This design was run with a modified .lib file in place of the original IHP SG13G2 PDK's. Gate delays, capacitances and power were changed (see the excerpt below), so these are not the results of the original IHP SG13G2. The PDK's .lef, .gds and wire RC files are unchanged.

[src/rtl/spi_reg_writer.sv]
// spi_reg_writer: writes one peripheral register as an SPI mode-0 address frame followed by a data frame
module spi_reg_writer #(
   parameter int DIV = 4,
   parameter int GAP = 8
) (
   input  logic       clk,
   input  logic       rst_n,
   input  logic       req_valid,
   output logic       req_ready,
   input  logic [3:0] req_addr,
   input  logic [7:0] req_data,
   output logic       busy,
   output logic       done,
   output logic       err,
   output logic       SCLK,
   output logic       COPI,
   output logic       nCS
);
   localparam int CW = $clog2(DIV > GAP ? DIV : GAP) + 1;
   typedef enum logic [2:0] {S_IDLE, S_REJECT, S_LEAD, S_HIGH, S_LOW, S_LAG, S_GAP} state_t;
   state_t        state;
   logic [CW-1:0] cnt;
   logic [2:0]    bitc;
   logic [7:0]    shreg;
   logic [7:0]    data;
   logic          byte_sel;
   logic          bad;
   logic          in_frame;
   logic          div_end;
   logic          gap_end;
   generate
      if (DIV < 4) begin : g_div_chk
         $error("spi_reg_writer: DIV must be >= 4");
      end
      if (GAP < 4) begin : g_gap_chk
         $error("spi_reg_writer: GAP must be >= 4");
      end
   endgenerate
   assign in_frame = state inside {S_LEAD, S_HIGH, S_LOW, S_LAG};
   assign div_end  = cnt == CW'(DIV - 1);
   assign gap_end  = cnt == (byte_sel ? CW'(GAP - 2) : CW'(GAP - 1));
   always_ff @(posedge clk or negedge rst_n) begin
      if (!rst_n) begin
         state     <= S_IDLE;
         cnt       <= '0;
         bitc      <= '0;
         shreg     <= '0;
         data      <= '0;
         byte_sel  <= 1'b0;
         bad       <= 1'b0;
         nCS       <= 1'b1;
         SCLK      <= 1'b0;
         COPI      <= 1'b0;
         req_ready <= 1'b1;
         busy      <= 1'b0;
         done      <= 1'b0;
         err       <= 1'b0;
      end else begin
         nCS       <= !in_frame;
         SCLK      <= state == S_HIGH;
         COPI      <= in_frame && shreg[7];
         busy      <= state != S_IDLE;
         req_ready <= state == S_IDLE && !(req_valid && req_ready);
         done      <= state == S_IDLE && busy && !bad;
         err       <= state == S_IDLE && busy && bad;
         cnt       <= cnt + 1'b1;
         case (state)
            S_IDLE: if (req_valid && req_ready) begin
               state    <= req_addr > 4'd4 ? S_REJECT : S_LEAD;
               bad      <= req_addr > 4'd4;
               data     <= req_data;
               shreg    <= {4'b1000, req_addr};
               byte_sel <= 1'b0;
               bitc     <= '0;
               cnt      <= '0;
            end
            S_REJECT: state <= S_IDLE;
            S_LEAD: if (div_end) begin
               state <= S_HIGH;
               cnt   <= '0;
            end
            S_HIGH: if (div_end) begin
               state <= bitc == 3'd7 ? S_LAG : S_LOW;
               shreg <= shreg << 1;
               cnt   <= '0;
            end
            S_LOW: if (div_end) begin
               state <= S_HIGH;
               bitc  <= bitc + 1'b1;
               cnt   <= '0;
            end
            S_LAG: if (div_end) begin
               state <= S_GAP;
               cnt   <= '0;
            end
            S_GAP: if (gap_end) begin
               state    <= byte_sel ? S_IDLE : S_LEAD;
               byte_sel <= 1'b1;
               shreg    <= data;
               bitc     <= '0;
               cnt      <= '0;
            end
            default: state <= S_IDLE;
         endcase
      end
   end
endmodule

[config.mk]
export PLATFORM = ihp-sg13g2
export DESIGN_NAME = spi_reg_writer
export DESIGN_NICKNAME = d
export VERILOG_FILES = /design/src/rtl/spi_reg_writer.sv
export SDC_FILE = /design/constraint.sdc
export NUM_CORES = 1
export LEC_CHECK = 0
export BUFFER_PORTS_ARGS = -buffer_cell sg13g2_buf_2
export CORE_ASPECT_RATIO = 0.9
export CORE_MARGIN = 17
export CORE_UTILIZATION = 32
export DETAILED_ROUTE_END_ITERATION = 10
export LIB_FILES = /design/modified/sg13g2_stdcell_typ_1p20V_25C.lib
export PLACE_DENSITY = 0.57
export SKIP_CTS_REPAIR_TIMING = 1
export SLEW_MARGIN = 20
export SYNTH_ARGS = -nofsm -noshare
export SYNTH_HDL_FRONTEND = slang
export SYNTH_SLANG_ARGS = --single-unit
[constraint.sdc]
create_clock -name clk -period 2.1 [get_ports clk]
set_input_delay 0.21 -clock clk [delete_from_list [all_inputs] [get_ports clk]]
set_output_delay 0.21 -clock clk [all_outputs]
set_load 0.02 [all_outputs]
[ihp-sg13g2_excerpts/config.mk]
# From ihp-sg13g2/config.mk (excerpt)
# The design's config.mk overrides what is set with ?=.
export DONT_USE_CELLS += \
sg13g2_lgcp_1 \
sg13g2_sighold \
sg13g2_slgcp_1 \
sg13g2_dfrbp_2
export CORE_MARGIN ?= 17.5
export PLACE_DENSITY ?= 0.65
export MIN_ROUTING_LAYER    ?= Metal2
export MAX_ROUTING_LAYER    ?= Metal5
[ihp-sg13g2_excerpts/tech.lef]
# From ihp-sg13g2/lef/sg13g2_tech.lef (excerpt)
LAYER Metal2
  TYPE ROUTING ;
  DIRECTION VERTICAL ;
  PITCH 0.48 ;
  WIDTH 0.20 ;
END Metal2
LAYER Metal3
  TYPE ROUTING ;
  DIRECTION HORIZONTAL ;
  PITCH 0.42 ;
  WIDTH 0.20 ;
END Metal3
LAYER Metal4
  TYPE ROUTING ;
  DIRECTION VERTICAL ;
  PITCH 0.48 ;
  WIDTH 0.20 ;
END Metal4
LAYER Metal5
  TYPE ROUTING ;
  DIRECTION HORIZONTAL ;
  PITCH 0.42 ;
  WIDTH 0.20 ;
END Metal5
# From ihp-sg13g2/lef/sg13g2_stdcell.lef (excerpt)
SITE CoreSite
  CLASS CORE ;
  SIZE 0.48 BY 3.78 ;
END CoreSite
[ihp-sg13g2_excerpts/setRC.tcl]
# From ihp-sg13g2/setRC.tcl (excerpt)
# kohm/um and pF/um, for estimates until the routed wires are extracted.
set_layer_rc -layer Metal2 -resistance 2.53519E-03 -capacitance 1.69121E-04
set_layer_rc -layer Metal3 -resistance 1.54329E-03 -capacitance 1.82832E-04
set_layer_rc -layer Metal4 -resistance 6.31424E-04 -capacitance 1.66454E-04
set_layer_rc -layer Metal5 -resistance 6.84051E-04 -capacitance 8.57431E-05
set_wire_rc -signal -resistance 2.07259E-03 -capacitance 1.73072E-04
set_wire_rc -clock -resistance 2.48603E-03 -capacitance 1.44812E-04
[ihp-sg13g2_excerpts/modified/cells.lib]
/* Modified .lib (not the original IHP SG13G2 values) */
/* An excerpt, not the whole library; the values are the modified ones that the flow read. It holds,
   for a selection of cell families, the type with the most total area after synthesis (run 1). It
   also covers part of the worst setup path after synthesis (run 1). Delay tables are given for some
   arcs of that path, cut to the rows and columns near its slews and loads. Where several tables fit
   an arc's edges, the slowest sets its delay; tables that set no delay on this path are left out.
   Further tables are examples, with their first few index points only. Everything else is left out.
   */
/* /design/modified/sg13g2_stdcell_typ_1p20V_25C.lib (modified) */
library (sg13g2_stdcell_typ_1p20V_25C) {
  delay_model : table_lookup;
  capacitive_load_unit (1,pf);
  leakage_power_unit : "1pW";
  time_unit : "1ns";
  voltage_unit : "1V";
  input_threshold_pct_fall : 50;
  input_threshold_pct_rise : 50;
  nom_voltage : 1.2;
  output_threshold_pct_fall : 50;
  output_threshold_pct_rise : 50;
  slew_lower_threshold_pct_fall : 20;
  slew_lower_threshold_pct_rise : 20;
  slew_upper_threshold_pct_fall : 80;
  slew_upper_threshold_pct_rise : 80;
  power_lut_template (POWER_7x7ds1) {
    variable_1 : input_transition_time;
    variable_2 : total_output_net_capacitance;
  }
  lu_table_template (TIMING_DELAY_7x7ds1) {
    variable_1 : input_net_transition;
    variable_2 : total_output_net_capacitance;
  }
  power_lut_template (passive_POWER_7x1ds1) {
    variable_1 : input_transition_time;
  }
  cell (sg13g2_a21o_1) {
    area : 12.7008;
    cell_leakage_power : 126.637;
    pin (X) {
      direction : "output";
      function : "((A1*A2)+B1)";
    }
    pin (A1) {
      direction : "input";
      capacitance : 0.00279911;
      rise_capacitance : 0.00279128;
      fall_capacitance : 0.00280695;
    }
    pin (A2) {
      direction : "input";
      capacitance : 0.00289156;
      rise_capacitance : 0.00293693;
      fall_capacitance : 0.00284618;
    }
    pin (B1) {
      direction : "input";
      capacitance : 0.00271058;
      rise_capacitance : 0.00277684;
      fall_capacitance : 0.00264433;
    }
  }
  cell (sg13g2_a21oi_1) {
    area : 9.072;
    pin (Y) {
      direction : "output";
      function : "!((A1*A2)+B1)";
      timing () {
        related_pin : "B1";
        timing_sense : negative_unate;
        timing_type : combinational;
        when : "(A1 * !A2)";
        cell_rise (TIMING_DELAY_7x7ds1) {
          index_1 ("0.0966, 0.174, 0.3294");
          index_2 ("0.001, 0.0234");
          values ( \
            "0.135801, 0.404926", \
            "0.167319, 0.468774", \
            "0.209838, 0.582795" \
          );
        }
      }
    }
    pin (A1) {
      direction : "input";
      capacitance : 0.00310434;
      rise_capacitance : 0.0030755;
      fall_capacitance : 0.00313318;
    }
    pin (A2) {
      direction : "input";
      capacitance : 0.00314097;
      rise_capacitance : 0.00318869;
      fall_capacitance : 0.00309325;
    }
    pin (B1) {
      direction : "input";
      capacitance : 0.00296464;
      rise_capacitance : 0.00303726;
      fall_capacitance : 0.00289202;
    }
  }
  cell (sg13g2_and2_1) {
    area : 9.072;
    cell_leakage_power : 147.243;
    pin (X) {
      direction : "output";
      function : "(A*B)";
      timing () {
        related_pin : "A";
        timing_sense : positive_unate;
        timing_type : combinational;
        cell_rise (TIMING_DELAY_7x7ds1) {
          index_1 ("0.0186, 0.0966");
          index_2 ("0.001, 0.0234, 0.039");
          values ( \
            "0.0974573, 0.198571, 0.262814", \
            "0.144776, 0.24732, 0.311452" \
          );
        }
      }
    }
    pin (A) {
      direction : "input";
      capacitance : 0.0019832;
      rise_capacitance : 0.00198461;
      fall_capacitance : 0.00198178;
    }
    pin (B) {
      direction : "input";
      capacitance : 0.00197817;
      rise_capacitance : 0.00201981;
      fall_capacitance : 0.00193654;
    }
  }
  cell (sg13g2_buf_8) {
    area : 23.5872;
    cell_leakage_power : 678.836;
    pin (X) {
      direction : "output";
      function : "A";
      timing () {
        related_pin : "A";
        timing_sense : positive_unate;
        timing_type : combinational;
        cell_rise (TIMING_DELAY_7x7ds1) {
          index_1 ("0.0186, 0.0966, 0.174");
          index_2 ("0.001, 0.1872, 0.312");
          values ( \
            "0.0614574, 0.141582, 0.189836", \
            "0.103046, 0.184465, 0.232554", \
            "0.130104, 0.213682, 0.261668" \
          );
        }
      }
    }
    pin (A) {
      direction : "input";
      capacitance : 0.00719526;
      rise_capacitance : 0.00731543;
      fall_capacitance : 0.00707508;
    }
  }
  cell (sg13g2_dfrbpq_1) {
    area : 48.9888;
    cell_leakage_power : 433.939;
    pin (Q) {
      direction : "output";
      function : "IQ";
      timing () {
        related_pin : "CLK";
        timing_sense : non_unate;
        timing_type : rising_edge;
        cell_fall (TIMING_DELAY_7x7ds1) {
          index_1 ("0.0186, 0.0966");
          index_2 ("0.001, 0.0234, 0.039");
          values ( \
            "0.260742, 0.353409, 0.411905", \
            "0.324301, 0.417182, 0.475909" \
          );
        }
      }
    }
    pin (CLK) {
      direction : "input";
      capacitance : 0.00304665;
      rise_capacitance : 0.00326629;
      fall_capacitance : 0.0027904;
      internal_power () {
        rise_power (passive_POWER_7x1ds1) {
          index_1 ("0.0186, 0.0966");
          values ( \
            "0.00961072, 0.00927463" \
          );
        }
      }
    }
    pin (D) {
      direction : "input";
      capacitance : 0.00156158;
      rise_capacitance : 0.00155048;
      fall_capacitance : 0.00157269;
    }
    pin (RESET_B) {
      direction : "input";
      capacitance : 0.00559533;
      rise_capacitance : 0.00560625;
      fall_capacitance : 0.00558622;
    }
    ff (IQ,IQN) {
      clear : "RESET_B'";
      clocked_on : "CLK";
      next_state : "D";
    }
  }
  cell (sg13g2_inv_1) {
    area : 5.4432;
    cell_leakage_power : 45.3623;
    pin (Y) {
      direction : "output";
      function : "!(A)";
      timing () {
        related_pin : "A";
        timing_sense : negative_unate;
        timing_type : combinational;
        cell_rise (TIMING_DELAY_7x7ds1) {
          index_1 ("0.0186, 0.0966");
          index_2 ("0.001, 0.0234");
          values ( \
            "0.0232381, 0.0959335", \
            "0.0450117, 0.143938" \
          );
        }
      }
    }
    pin (A) {
      direction : "input";
      capacitance : 0.0026954;
      rise_capacitance : 0.00274405;
      fall_capacitance : 0.00264677;
    }
  }
  cell (sg13g2_mux2_1) {
    area : 18.144;
    cell_leakage_power : 238.949;
    pin (X) {
      direction : "output";
      function : "(!S*A0)+(S*A1)";
      timing () {
        related_pin : "A0";
        timing_sense : positive_unate;
        timing_type : combinational;
        cell_rise (TIMING_DELAY_7x7ds1) {
          index_1 ("0.0186, 0.0966, 0.174");
          index_2 ("0.001, 0.0234");
          values ( \
            "0.122087, 0.231219", \
            "0.176967, 0.286613", \
            "0.214313, 0.325339" \
          );
        }
      }
      internal_power () {
        related_pin : "S";
        rise_power (POWER_7x7ds1) {
          index_1 ("0.0186, 0.0966, 0.174");
          index_2 ("0.001, 0.0234");
          values ( \
            "0.00889523, 0.00926822", \
            "0.00880572, 0.0091598", \
            "0.00877515, 0.00905984" \
          );
        }
      }
    }
    pin (A0) {
      direction : "input";
      capacitance : 0.00239127;
      rise_capacitance : 0.00242779;
      fall_capacitance : 0.00235475;
    }
    pin (A1) {
      direction : "input";
      capacitance : 0.00248076;
      rise_capacitance : 0.00251713;
      fall_capacitance : 0.0024444;
    }
    pin (S) {
      direction : "input";
      capacitance : 0.00434327;
      rise_capacitance : 0.00438307;
      fall_capacitance : 0.00430347;
    }
  }
  cell (sg13g2_nand2_1) {
    area : 7.2576;
    cell_leakage_power : 56.8719;
    pin (Y) {
      direction : "output";
      function : "!(A*B)";
      timing () {
        related_pin : "A";
        timing_sense : negative_unate;
        timing_type : combinational;
        cell_rise (TIMING_DELAY_7x7ds1) {
          index_1 ("0.0186, 0.0966, 0.174");
          index_2 ("0.001, 0.0234");
          values ( \
            "0.0374847, 0.143319", \
            "0.0721142, 0.213696", \
            "0.0893958, 0.269458" \
          );
        }
      }
      internal_power () {
        related_pin : "B";
        rise_power (POWER_7x7ds1) {
          index_1 ("0.0186, 0.0966");
          index_2 ("0.001, 0.0234, 0.039");
          values ( \
            "0.00193733, 0.00208386, 0.00205935", \
            "0.00178582, 0.00194866, 0.00195382" \
          );
        }
      }
    }
    pin (A) {
      direction : "input";
      capacitance : 0.00274163;
      rise_capacitance : 0.00278126;
      fall_capacitance : 0.00270201;
    }
    pin (B) {
      direction : "input";
      capacitance : 0.00282921;
      rise_capacitance : 0.00294123;
      fall_capacitance : 0.00271719;
    }
  }
  cell (sg13g2_nor2b_1) {
    area : 9.072;
    cell_leakage_power : 134.166;
    pin (Y) {
      direction : "output";
      function : "!(A+!B_N)";
      timing () {
        related_pin : "A";
        timing_sense : negative_unate;
        timing_type : combinational;
        cell_rise (TIMING_DELAY_7x7ds1) {
          index_1 ("0.0186, 0.0966");
          index_2 ("0.001, 0.0234, 0.039");
          values ( \
            "0.0374413, 0.178173, 0.273751", \
            "0.0617493, 0.215562, 0.311262" \
          );
        }
      }
    }
    pin (A) {
      direction : "input";
      capacitance : 0.00318659;
      rise_capacitance : 0.00326714;
      fall_capacitance : 0.00310604;
    }
    pin (B_N) {
      direction : "input";
      capacitance : 0.00246986;
      rise_capacitance : 0.00250278;
      fall_capacitance : 0.00243696;
    }
  }
  cell (sg13g2_o21ai_1) {
    area : 9.072;
    cell_leakage_power : 82.316;
    pin (Y) {
      direction : "output";
      function : "!((A1+A2)*B1)";
      timing () {
        related_pin : "A1";
        timing_sense : negative_unate;
        timing_type : combinational;
        cell_rise (TIMING_DELAY_7x7ds1) {
          index_1 ("0.0186, 0.0966, 0.174");
          index_2 ("0.001, 0.0234, 0.039");
          values ( \
            "0.112962, 0.37793, 0.559363", \
            "0.161139, 0.432694, 0.614606", \
            "0.192464, 0.479563, 0.66214" \
          );
        }
      }
    }
    pin (A1) {
      direction : "input";
      capacitance : 0.00360756;
      rise_capacitance : 0.00370667;
      fall_capacitance : 0.00350844;
    }
    pin (A2) {
      direction : "input";
      capacitance : 0.00357444;
      rise_capacitance : 0.00377447;
      fall_capacitance : 0.00337442;
    }
    pin (B1) {
      direction : "input";
      capacitance : 0.0034343;
      rise_capacitance : 0.00353059;
      fall_capacitance : 0.00333801;
    }
  }
  cell (sg13g2_or3_1) {
    area : 12.7008;
    cell_leakage_power : 87.7846;
    pin (X) {
      direction : "output";
      function : "(A+B+C)";
      timing () {
        related_pin : "B";
        timing_sense : positive_unate;
        timing_type : combinational;
        cell_fall (TIMING_DELAY_7x7ds1) {
          index_1 ("0.0186, 0.0966");
          index_2 ("0.001, 0.0234");
          values ( \
            "0.242122, 0.383848", \
            "0.295354, 0.437586" \
          );
        }
      }
    }
    pin (A) {
      direction : "input";
      capacitance : 0.00223104;
      rise_capacitance : 0.00224014;
      fall_capacitance : 0.00222195;
    }
    pin (B) {
      direction : "input";
      capacitance : 0.00217376;
      rise_capacitance : 0.00220537;
      fall_capacitance : 0.00214216;
    }
    pin (C) {
      direction : "input";
      capacitance : 0.00206665;
      rise_capacitance : 0.00214948;
      fall_capacitance : 0.00198383;
    }
  }
  cell (sg13g2_xnor2_1) {
    area : 14.5152;
    cell_leakage_power : 120.756;
    pin (Y) {
      direction : "output";
      function : "!(A^B)";
      timing () {
        related_pin : "B";
        timing_sense : positive_unate;
        timing_type : combinational;
        when : "A";
        cell_fall (TIMING_DELAY_7x7ds1) {
          index_1 ("0.0966, 0.174");
          index_2 ("0.001, 0.0234");
          values ( \
            "0.165293, 0.314217", \
            "0.198349, 0.349113" \
          );
        }
      }
    }
    pin (A) {
      direction : "input";
      capacitance : 0.00556557;
      rise_capacitance : 0.00559843;
      fall_capacitance : 0.00553271;
    }
    pin (B) {
      direction : "input";
      capacitance : 0.00503743;
      rise_capacitance : 0.00505851;
      fall_capacitance : 0.00501634;
    }
  }
}
Results with the modified .lib:
Use of the excerpt's cells after synthesis (run 1):

Cells by type
* dfrbpq_1: number 35, area of all instances 1714.6 um^2
* mux2_1: number 12, area of all instances 217.7 um^2
* nand2_1: number 14, area of all instances 101.6 um^2
* a21o_1: number 7, area of all instances 88.9 um^2
* o21ai_1: number 9, area of all instances 81.6 um^2
* inv_1: number 14, area of all instances 76.2 um^2
* a21oi_1: number 6, area of all instances 54.4 um^2
* or3_1: number 4, area of all instances 50.8 um^2
* buf_8: number 2, area of all instances 47.2 um^2
* nor2b_1: number 5, area of all instances 45.4 um^2
* xnor2_1: number 3, area of all instances 43.5 um^2
* and2_1: number 3, area of all instances 27.2 um^2
* types not in the excerpt (17): number 38, area of all instances 409.8 um^2
* total: number 152, area of all instances 2959.1 um^2

Slew, load and delay along the worst setup path after synthesis (run 1):

No wires, ideal clock.

* path type: register to register
* launch clock arrival: 0.0000 ns

Arcs
* dfrbpq_1: timing arc CLK->Q, edge in and out rise->fall, slew at the input 0.0000 ns, output load 0.0213 pF, cell delay 0.3297 ns
* xnor2_1: timing arc B->Y, edge in and out fall->fall, slew at the input 0.1230 ns, output load 0.0054 pF, cell delay 0.2057 ns
* or3_1: timing arc B->X, edge in and out fall->fall, slew at the input 0.0932 ns, output load 0.0050 pF, cell delay 0.3182 ns
* a221oi_1: timing arc A2->Y, edge in and out fall->rise, slew at the input 0.0769 ns, output load 0.0179 pF, cell delay 0.5565 ns
* a21oi_1: timing arc A1->Y, edge in and out rise->fall, slew at the input 0.5552 ns, output load 0.0029 pF, cell delay 0.2933 ns
* a21oi_1: timing arc B1->Y, edge in and out fall->rise, slew at the input 0.2192 ns, output load 0.0016 pF, cell delay 0.1876 ns

* arrival time: 1.8910 ns
* data required time: 1.8384 ns
* slack: -0.0526 ns

Results with the modified .lib:
==> run_results.csv, run 1 <==
group,metric,value,unit
logic_synthesis,synth_ff_type,"dfrbpq_1",
setup_path,crit_chain,"xnor2_1 > or3_1 > a221oi_1 > buf_2 > buf_1 > a21oi_2 > a21oi_2",
logic_synthesis,syn_area,2960,um^2
timing,finalHoldViolCount,0,
logic_synthesis,synthesis.nets,167,
setup_path,arrival,2.07,ns
die,die_x,135,um
global_routing,metal3_usage,7.45,%
cells_and_area,final_util,39.9,%
route,wirelength,5040,um
logic_synthesis,avgSynthCellArea,19.5,um^2
setup_path,endpoint_kind,"register",
timing,worst_pin_slew,0.299,ns
flow_run,maxCapViolCount,0,
cts,cts_tree,"done",
timing,min_period_over_period,98.2,%
route,vias,1269,
timing,finalCriticalPeriod,2.06,ns
pwr,p_per_area,353,nW/um^2
status,status,"finished, final reports clean",
die,n_tap_cell,0,
global_routing,metal4_usage,0.0270,%
global_routing,grt_max_degree,9,
logic_synthesis,synth_cell_types,29,
global_routing,grt_pass1_wl,7940,um
die,num_rows,23,
global_routing,track_usage,4.35,%
cts,ctsHtreeMaxLevel,3,
route,dr.pass1.iters,4,
setup_path,path_delay_family,"compound AO/OA/AOI/OAI gates",
cells_and_area,mostFrequentLayoutCells,"dfrbpq_1 (32), buf_1 (26), buf_2 (22)",
timing,setup_slack,0.0370,ns
timing,slew_viol_final,0,
setup_path,cp_slowest_stage_delay,0.37,ns
global_routing,globalRoute.busiestLayer,"Metal2",
logic_synthesis,yosysSeqAreaShare,57.9,%
setup_path,worst_path_max_delay_cell,"a221oi_1",
timing,setup_viol,0,
setup_path,critPathMostFrequentCell,"a21oi_2",
cells_and_area,diodes,0,
global_routing,grt_use_metal2,10.2,%
worst_hold_path,hold_class,"in -> reg",
route,drc_errors,0,
cells_and_area,nFillCells,545,
logic_synthesis,yosys_register_bits,35,
cts,clock-sinks,35,
cells_and_area,multi_input_area,1110,um^2
global_routing,first_global_vias,1319,
route,wl_per_cell,24.1,um
cells_and_area,nets,219,
die,num_io_pins,22,
route,initialDrtViolationCount,43,
setup_path,cp.required,2.11,ns
setup_path,r2r_setup_slack,0.04,ns
die,die_area,17000,um^2
timing,grt_setup_unrepaired,"yes",
global_routing,antenna_found_initial,0,
placement,gp_congestion,0.470,
cts,clk_pin_slew,0.05,ns
setup_path,startpoint_type,"register",
setup_path,worst-path-buf-inv,2,
route,vias_per_cell,6.07,
timing,slew_headroom,88.1,%
cells_and_area,drive_gt1_share,21.1,%
timing,fmax,485,MHz
placement,numPortBuffers,21,
pwr,ir_drop,4.79,mV
cells_and_area,area_growth,18.2,%
cts,clk_latency,0.25,ns
setup_path,critPathMaxFanout,5,
timing,drv_fanout,0,
placement,place_hpwl,3730,um
cells_and_area,layout.cells.most_common,"dfrbpq_1",
placement,place_ws,0.00156,ns
logic_synthesis,synth_warnings,1,
cts,cts_buffer_depth,2,
setup_path,path_class,"reg -> reg",
die,coreArea,8760,um^2
pwr,p_leak,308,nW
cts,cts_buffers,9,
timing,finClkSkew,0.00612,ns
cts,root_buffer,"buf_4",
global_routing,grt_overflow,0,
cells_and_area,seqCellArea,1720,um^2
logic_synthesis,synth_cells,152,
route,drtAntennaViolNets,0,
die,start_util,33.8,%
die,die_height,125,um
-- stage by stage --
stage / cell area, um^2 / setup TNS, ns / power [mW] / hold WS, ns / std cells
floorplan: 2960 / -0.00141 / 0.775 / 0.374 / 152
global placement: 3210 / 0 / 0.795 / 0.422 / 185
detailed placement: 3210 / 0 / 0.795 / 0.441 / 185
CTS: 3430 / -0.0590 / 1.24 / 0.236 / 201
global route: 3500 / -0.398 / 1.27 / 0.233 / 209
finish: 3500 / 0 / 1.23 / 0.247 / 209
-- final timing paths --
check | from | end | depth (start not counted)
worst min register to register | bad$_DFFE_PN0P_ | done$_DFF_PN0_ | 1
min in group asynchronous | rst_n | shreg[3]$_DFFE_PN0P_ | 1
worst min-delay path | req_data[0] | data[0]$_DFFE_PN0P_ | 2
worst max-delay path | cnt[0]$_DFF_PN0_ | state[1]$_DFFE_PN0P_ | 7
max in group asynchronous | rst_n | bad$_DFFE_PN0P_ | 3
worst max register to register | cnt[0]$_DFF_PN0_ | state[1]$_DFFE_PN0P_ | 7
-- synthesized netlist by cell type, types with 4 or more instances --
cell type	instances	share of area (%)
nor2b_1	5	1.5
dfrbpq_1	35	58
a221oi_1	4	2.0
a21o_1	7	3.0
mux2_1	12	7.4
a21oi_1	6	1.8
a22oi_1	6	2.2
inv_1	14	2.6
nand2_1	14	3.4
or3_1	4	1.7
o21ai_1	9	2.8
nor3_1	4	1.2
-- registers in the layout (all words and copies together) (netlist names) --
name / flops
SCLK: 1
shreg: 8
bad: 1
nCS: 1
req_ready: 1
bitc: 3
done: 1
err: 1
byte_sel: 1
data: 8
busy: 1
cnt: 4
COPI: 1
state: 3
-- area by class of cell --
cell class / count / area share, %
Sequential cell: 35 / 49.2
Multi-Input combinational cell: 98 / 31.7
Timing Repair Buffer: 46 / 10.7
Clock buffer: 16 / 6.22
Inverter: 14 / 2.18
-- cell families (layout without fill, tap and decap cells) --
| family | count (synthesis) | count (layout) | synth area share [%] |
|---|---|---|---|
| compound gates | 32 | 32 | 11.8 |
| xor+xnor | 5 | 5 | 2.45 |
| buf+inv | 19 | 76 | 4.91 |
| flops | 35 | 35 | 57.9 |
| mux | 12 | 12 | 7.36 |
| simple gates | 49 | 49 | 15.6 |
-- power breakdown --
part           internal, mW  switching [mW]
logic               0.00978          0.0127
clock network         0.283           0.166
registers             0.763               0
total                  1.06           0.179
-- per-layer routing --
metal   wire length (um)  share of wire [%]  vias to the layer above
Metal1                 -                  -                      667
Metal2              2690                 53                      583
Metal3              2260                 45                       19
Metal4                82                1.6                        0
Metal5                 0                  0                        -
Power figures use the tool's default switching activity.
==> run 2, diff against run 1 <==
--- a/config.mk
+++ b/config.mk
@@ -9,6 +9,7 @@
 export CORE_ASPECT_RATIO = 0.9
 export CORE_MARGIN = 17
 export CORE_UTILIZATION = 32
+export CTS_BUF_LIST = sg13g2_buf_4 sg13g2_buf_8
 export DETAILED_ROUTE_END_ITERATION = 10
 export LIB_FILES = /design/modified/sg13g2_stdcell_typ_1p20V_25C.lib
 export PLACE_DENSITY = 0.57
Results with the modified .lib:
==> run 2 against run 1 <==
Compared with the run above: register-to-register slack is essentially flat; highest routed layer unchanged; power shrank 0.59%; via count is essentially flat.
==> run_results.csv, run 2 (synthesized netlist as in run 1, its figures left out) <==
group,metric,value,unit
cells_and_area,nets,219,
route,wl_per_cell,24.1,um
setup_path,r2r_setup_slack,0.04,ns
timing,finalHoldViolCount,0,
setup_path,critPathMaxFanout,5,
placement,place_ws,0.00156,ns
timing,min_period_over_period,98.2,%
route,vias_per_cell,6.08,
cells_and_area,drive_gt1_share,21.1,%
global_routing,grt_overflow,0,
timing,slew_viol_final,0,
placement,place_hpwl,3730,um
setup_path,startpoint,"cnt[0]$_DFF_PN0_",
cts,ctsHtreeMaxLevel,3,
global_routing,grt_max_degree,9,
setup_path,cp-endpoint,"state[1]$_DFFE_PN0P_",
placement,numPortBuffers,21,
flow_run,maxCapViolCount,0,
placement,gp_congestion,0.470,
route,dr.pass1.iters,4,
setup_path,arrival,2.07,ns
timing,grt_setup_unrepaired,"yes",
die,n_tap_cell,0,
cells_and_area,largestRegisters,"data: 8 flops, shreg: 8 flops, cnt: 4 flops",
timing,worst_pin_slew,0.299,ns
cts,clk_pin_slew,0.05,ns
setup_path,cp.required,2.11,ns
setup_path,r2r-end,"state[1]$_DFFE_PN0P_",
die,die_area,17000,um^2
setup_path,startpoint_type,"register",
global_routing,antenna_found_initial,0,
route,drc_errors,0,
cts,clk_latency,0.25,ns
cells_and_area,nFillCells,545,
global_routing,metal3_usage,7.45,%
timing,drv_fanout,0,
cells_and_area,layout.cells.most_common,"dfrbpq_1",
cts,clock-sinks,35,
setup_path,endpoint_kind,"register",
die,die_height,125,um
cells_and_area,diodes,0,
global_routing,track_usage,4.34,%
cts,root_buffer,"buf_4",
cells_and_area,area_growth,18.1,%
global_routing,globalRoute.busiestLayer,"Metal2",
setup_path,r2r-start,"cnt[0]$_DFF_PN0_",
die,coreArea,8760,um^2
global_routing,first_global_vias,1318,
timing,finClkSkew,0.00680,ns
route,wirelength,5040,um
cells_and_area,stdcell_count,209,
die,num_rows,23,
status,status,"finished, final reports clean",
setup_path,reg2reg_depth,7,
cts,cts_buffer_depth,2,
pwr,p_leak,308,nW
global_routing,grt_use_metal2,10.1,%
cts,cts_buffers,9,
timing,slew_headroom,88.1,%
die,num_io_pins,22,
die,start_util,33.8,%
cts,cts_tree,"done",
timing,finalCriticalPeriod,2.06,ns
timing,fmax,485,MHz
cells_and_area,mostFrequentLayoutCells,"dfrbpq_1 (32), buf_1 (24), buf_2 (22)",
route,vias,1270,
global_routing,grt_pass1_wl,7930,um
timing,setup_viol,0,
route,initialDrtViolationCount,44,
pwr,p_per_area,351,nW/um^2
cells_and_area,final_util,39.9,%
die,die_x,135,um
setup_path,path_class,"reg -> reg",
timing,setup_slack,0.0370,ns
route,drtAntennaViolNets,0,
pwr,ir_drop,4.84,mV
global_routing,metal4_usage,0.0270,%
placement,placedCellCount,185,
worst_hold_path,hold_class,"in -> reg",
[run 2: changes by cell type in the layout (fill, tap and decap cells not counted)]
cell | previous run | this run
buf_1 | 26 | 24
inv_1 | 14 | 16
[run 2: worst min-delay path by stage]
stage | startpoint | end | slack, ns | cells past startpoint
global route | req_data[0] | data[0]$_DFFE_PN0P_ | 0.23 | 2
global placement | bad$_DFFE_PN0P_ | done$_DFF_PN0_ | 0.42 | 1
CTS | req_data[0] | data[0]$_DFFE_PN0P_ | 0.24 | 2
floorplan | rst_n | COPI$_DFF_PN0_ | 0.37 | 0
finish | req_data[0] | data[0]$_DFFE_PN0P_ | 0.25 | 2
detailed placement | bad$_DFFE_PN0P_ | done$_DFF_PN0_ | 0.44 | 1
[run 2: routing by layer]
layer	part of all wire, %	up-vias	wire length (um)
Metal1	-	667	-
Metal2	53	582	2680
Metal5	0	-	0
Metal4	1.8	0	90
Metal3	45	21	2260
[run 2: power breakdown]
part / internal [mW] / total [mW] / switching (mW)
registers: 0.763 / 0.763 / 0
logic: 0.00978 / 0.0225 / 0.0127
clock network: 0.274 / 0.442 / 0.167
[run 2: layout make-up]
class | instances | area, um^2 | area share (%)
clock inverter | 2 | 10.9 | 0.312
inverter | 14 | 76.2 | 2.18
multi-input combinational | 98 | 1110 | 31.8
sequential | 35 | 1720 | 49.2
clock buffer | 14 | 203 | 5.82
timing repair buffer | 46 | 374 | 10.7
[run 2: critical path, stage by stage (launching register included)]
cell,delay [ns]
dfrbpq_2,0.36
xnor2_1,0.20
or3_1,0.31
a221oi_1,0.37
buf_2,0.19
buf_1,0.11
a21oi_2,0.14
a21oi_2,0.15
[run 2: through the flow]
stage | TNS [ns] | area (um^2) | hold WS [ns] | power [mW]
2_1_floorplan | -0.00141 | 2960 | 0.374 | 0.775
3_3_place_gp | 0 | 3210 | 0.422 | 0.795
3_5_place_dp | 0 | 3210 | 0.441 | 0.795
4_1_cts | -0.0580 | 3420 | 0.235 | 1.24
5_1_grt | -0.396 | 3490 | 0.233 | 1.27
6_report | 0 | 3490 | 0.246 | 1.23
==> run 3, diff against run 2 <==
--- a/config.mk
+++ b/config.mk
@@ -5,6 +5,7 @@
 export SDC_FILE = /design/constraint.sdc
 export NUM_CORES = 1
 export LEC_CHECK = 0
+export ABC_AREA = 1
 export BUFFER_PORTS_ARGS = -buffer_cell sg13g2_buf_2
 export CORE_ASPECT_RATIO = 0.9
 export CORE_MARGIN = 17
@@ -12,7 +13,7 @@
 export CTS_BUF_LIST = sg13g2_buf_4 sg13g2_buf_8
 export DETAILED_ROUTE_END_ITERATION = 10
 export LIB_FILES = /design/modified/sg13g2_stdcell_typ_1p20V_25C.lib
-export PLACE_DENSITY = 0.57
+export PLACE_DENSITY = 0.56
 export SKIP_CTS_REPAIR_TIMING = 1
 export SLEW_MARGIN = 20
 export SYNTH_ARGS = -nofsm -noshare
Results with the modified .lib:
==> run 3 against run 2 <==
Compared with the run above: synthesized cell count rose by 45%; largest power group unchanged; combinational power rose to 39 times the previous value; critical path type unchanged; hold slack got worse by 0.019 ns; register-to-register slack improved by 0.24 ns; sequential cell count did not move; final area rose by 4.5%; first-iteration DRC count fell by 4.5%; count of clock-buffer cells in the layout did not move; sequential power rose by 65%; power rose by 110%; cell count rose by 24%.
==> run_results.csv, run 3 <==
group,metric,value,unit
setup_path,cp_slowest_stage_delay,0.45,ns
global_routing,track_usage,4.22,%
setup_path,startpoint_type,"register",
route,wl_per_cell,19.9,um
cells_and_area,nets,271,
pwr,ir_drop,4.24,mV
cells_and_area,area_growth,12.0,%
route,dr_wl_metal3,2510,um
logic_synthesis,synth.most_common_cell,"nor2_1",
logic_synthesis,synth_cell_types,18,
logic_synthesis,synthTopCellsByArea,"dfrbpq_1 (53%), nor2_1 (16%), nor2b_1 (7.2%), inv_1 (4.7%), nor3_1 (4.2%)",
global_routing,grt_overflow,0,
logic_synthesis,synth.largest_area_cell,"dfrbpq_1",
cts,clk_pin_slew,0.05,ns
setup_path,path_class,"reg -> reg",
cells_and_area,layout.cells.most_common,"nor2_1",
timing,min_period_over_period,86.8,%
pwr,p_per_area,707,nW/um^2
cells_and_area,mostFrequentLayoutCells,"nor2_1 (74), dfrbpq_1 (35), inv_1 (28)",
route,drt-metal2-wl,2620,um
die,num_io_pins,22,
placement,numPortBuffers,21,
placement,place_hpwl,3950,um
cts,cts_buffers,9,
logic_synthesis,yosys_register_bits,35,
route,dr_wl_metal4,17,um
cells_and_area,diodes,0,
cells_and_area,final_util,37.9,%
status,status,"finished, final reports clean",
logic_synthesis,netlist_top_cells_count,"nor2_1 (74), dfrbpq_1 (35), inv_1 (28), nor2b_1 (26), nor3_1 (15)",
route,vias_per_cell,5.22,
cells_and_area,nFillCells,651,
timing,drv_fanout,0,
logic_synthesis,yosysSeqAreaShare,52.6,%
timing,slew_headroom,83.3,%
pwr,p_leak,341,nW
cts,cts_tree,"done",
cts,clock-sinks,35,
setup_path,endpoint_kind,"register",
timing,worst_pin_slew,0.418,ns
route,drtAntennaViolNets,0,
route,dr.pass1.iters,3,
route,initialDrtViolationCount,42,
global_routing,grt_max_degree,9,
logic_synthesis,avgSynthCellArea,14.8,um^2
logic_synthesis,syn_area,3260,um^2
placement,placedCellCount,245,
die,coreArea,9620,um^2
cts,cts_buffer_depth,2,
timing,finalCriticalPeriod,1.82,ns
global_routing,grt_pass1_wl,8380,um
worst_hold_path,hold_class,"in -> reg",
flow_run,maxCapViolCount,0,
setup_path,arrival,1.82,ns
die,n_tap_cell,0,
logic_synthesis,synth_cells,220,
cts,ctsHtreeMaxLevel,3,
die,num_rows,24,
timing,finClkSkew,0.00752,ns
route,vias,1351,
setup_path,crit_chain,"nor3_2 > inv_2 > nor2_1 > buf_1 > nand2_1 > o21ai_1",
logic_synthesis,synth_warnings,1,
cts,clk_latency,0.25,ns
cts,root_buffer,"buf_4",
logic_synthesis,synth_top_area_share,52.6,%
setup_path,cp.required,2.09,ns
die,die_area,18200,um^2
timing,fin_setup_tns,0,ns
logic_synthesis,synth_ff_type,"dfrbpq_1",
route,drc_errors,0,
global_routing,antenna_found_initial,0,
timing,finalHoldViolCount,0,
global_routing,first_global_vias,1439,
timing,grt_setup_unrepaired,"no",
timing,fmax,549,MHz
die,start_util,33.9,%
cells_and_area,stdcell_count,259,
setup_path,critPathMaxFanout,8,
cells_and_area,drive_gt1_share,19.3,%
timing,slew_viol_final,0,
logic_synthesis,synthesis.nets,235,
placement,gp_congestion,0.455,
die,die_x,140,um
setup_path,worst_path_max_delay_cell,"dfrbpq_1",
die,die_height,130,um
cells_and_area,largestRegisters,"data: 8 flops, shreg: 8 flops, cnt: 4 flops",
route,wirelength,5140,um
timing,setup_viol,0,
[run 3: cell count changes in the layout (fill, tap and decap cells not counted), moves of 6 or more]
cell,change
nor3_1,+11
a21o_1,-7
inv_1,+12
mux2_1,-7
nor2b_1,+21
a22oi_1,-6
nor2_1,+72
buf_1,-19
[run 3: metal layers]
metal   global-route usage (%)  vias up  part of all wire [%]
Metal3                    7.41        2                    49
Metal1                       -      772                     -
Metal2                    9.67      577                    51
Metal5                       0        -                     0
Metal4                       0        0                  0.33
[run 3: cell families (layout without fill, tap and decap cells)]
| logic type | after synthesis | after routing | synth area share, % |
|---|---|---|---|
| and+or+nand+nor | 139 | 139 | 35.2 |
| DFF | 35 | 35 | 52.6 |
| buffers and inverters | 32 | 71 | 6.57 |
| AOI/OAI and AO/OA | 7 | 7 | 1.95 |
| muxes | 5 | 5 | 2.78 |
| xor gates and xnor gates | 2 | 2 | 0.891 |
[run 3: report_power, final]
part / total, mW / internal (mW) / switching, mW
Clock: 0.435 / 0.271 / 0.164
Combinational: 0.885 / 0.336 / 0.549
Sequential: 1.26 / 1.15 / 0.113
[run 3: worst paths after layout]
path,start,slack [ns],endpoint,cells past startpoint
min,req_data[2],0.23,data[2]$_DFFE_PN0P_,3
max in group asynchronous,rst_n,1.22,data[2]$_DFFE_PN0P_,3
max reg2reg,state[0]$_DFFE_PN0P_,0.28,data[3]$_DFFE_PN0P_,6
min in group asynchronous,rst_n,0.30,nCS$_DFF_PN1_,1
min reg2reg,bad$_DFFE_PN0P_,0.44,done$_DFF_PN0_,1
max,state[0]$_DFFE_PN0P_,0.28,data[3]$_DFFE_PN0P_,6
[run 3: cell type report]
class	count	area [um^2]	area share [%]
inverters	30	167	4.57
flip-flops and latches	35	1710	47.0
clock buffers	14	203	5.57
repair buffers	27	236	6.46
multi-input cells	153	1330	36.4
[run 3: per-stage QoR]
step	instance area (um^2)	worst slack [ns]	power [mW]	hold slack, ns
after global routing	3650	0.0530	2.79	0.212
after CTS	3650	0.253	2.61	0.219
after floorplan	3260	0.677	1.94	0.374
after global placement	3450	0.349	2.16	0.423
final	3650	0.277	2.58	0.228
after detailed placement	3450	0.291	2.17	0.421
[run 3: worst max-delay path: cells and delay by family (launching register included)]
family	cells	cell delay, ns
flip-flops	1	0.45
buffers and inverters	2	0.34
AO/OA/AOI/OAI	1	0.09
AND/OR/NAND/NOR	3	0.70
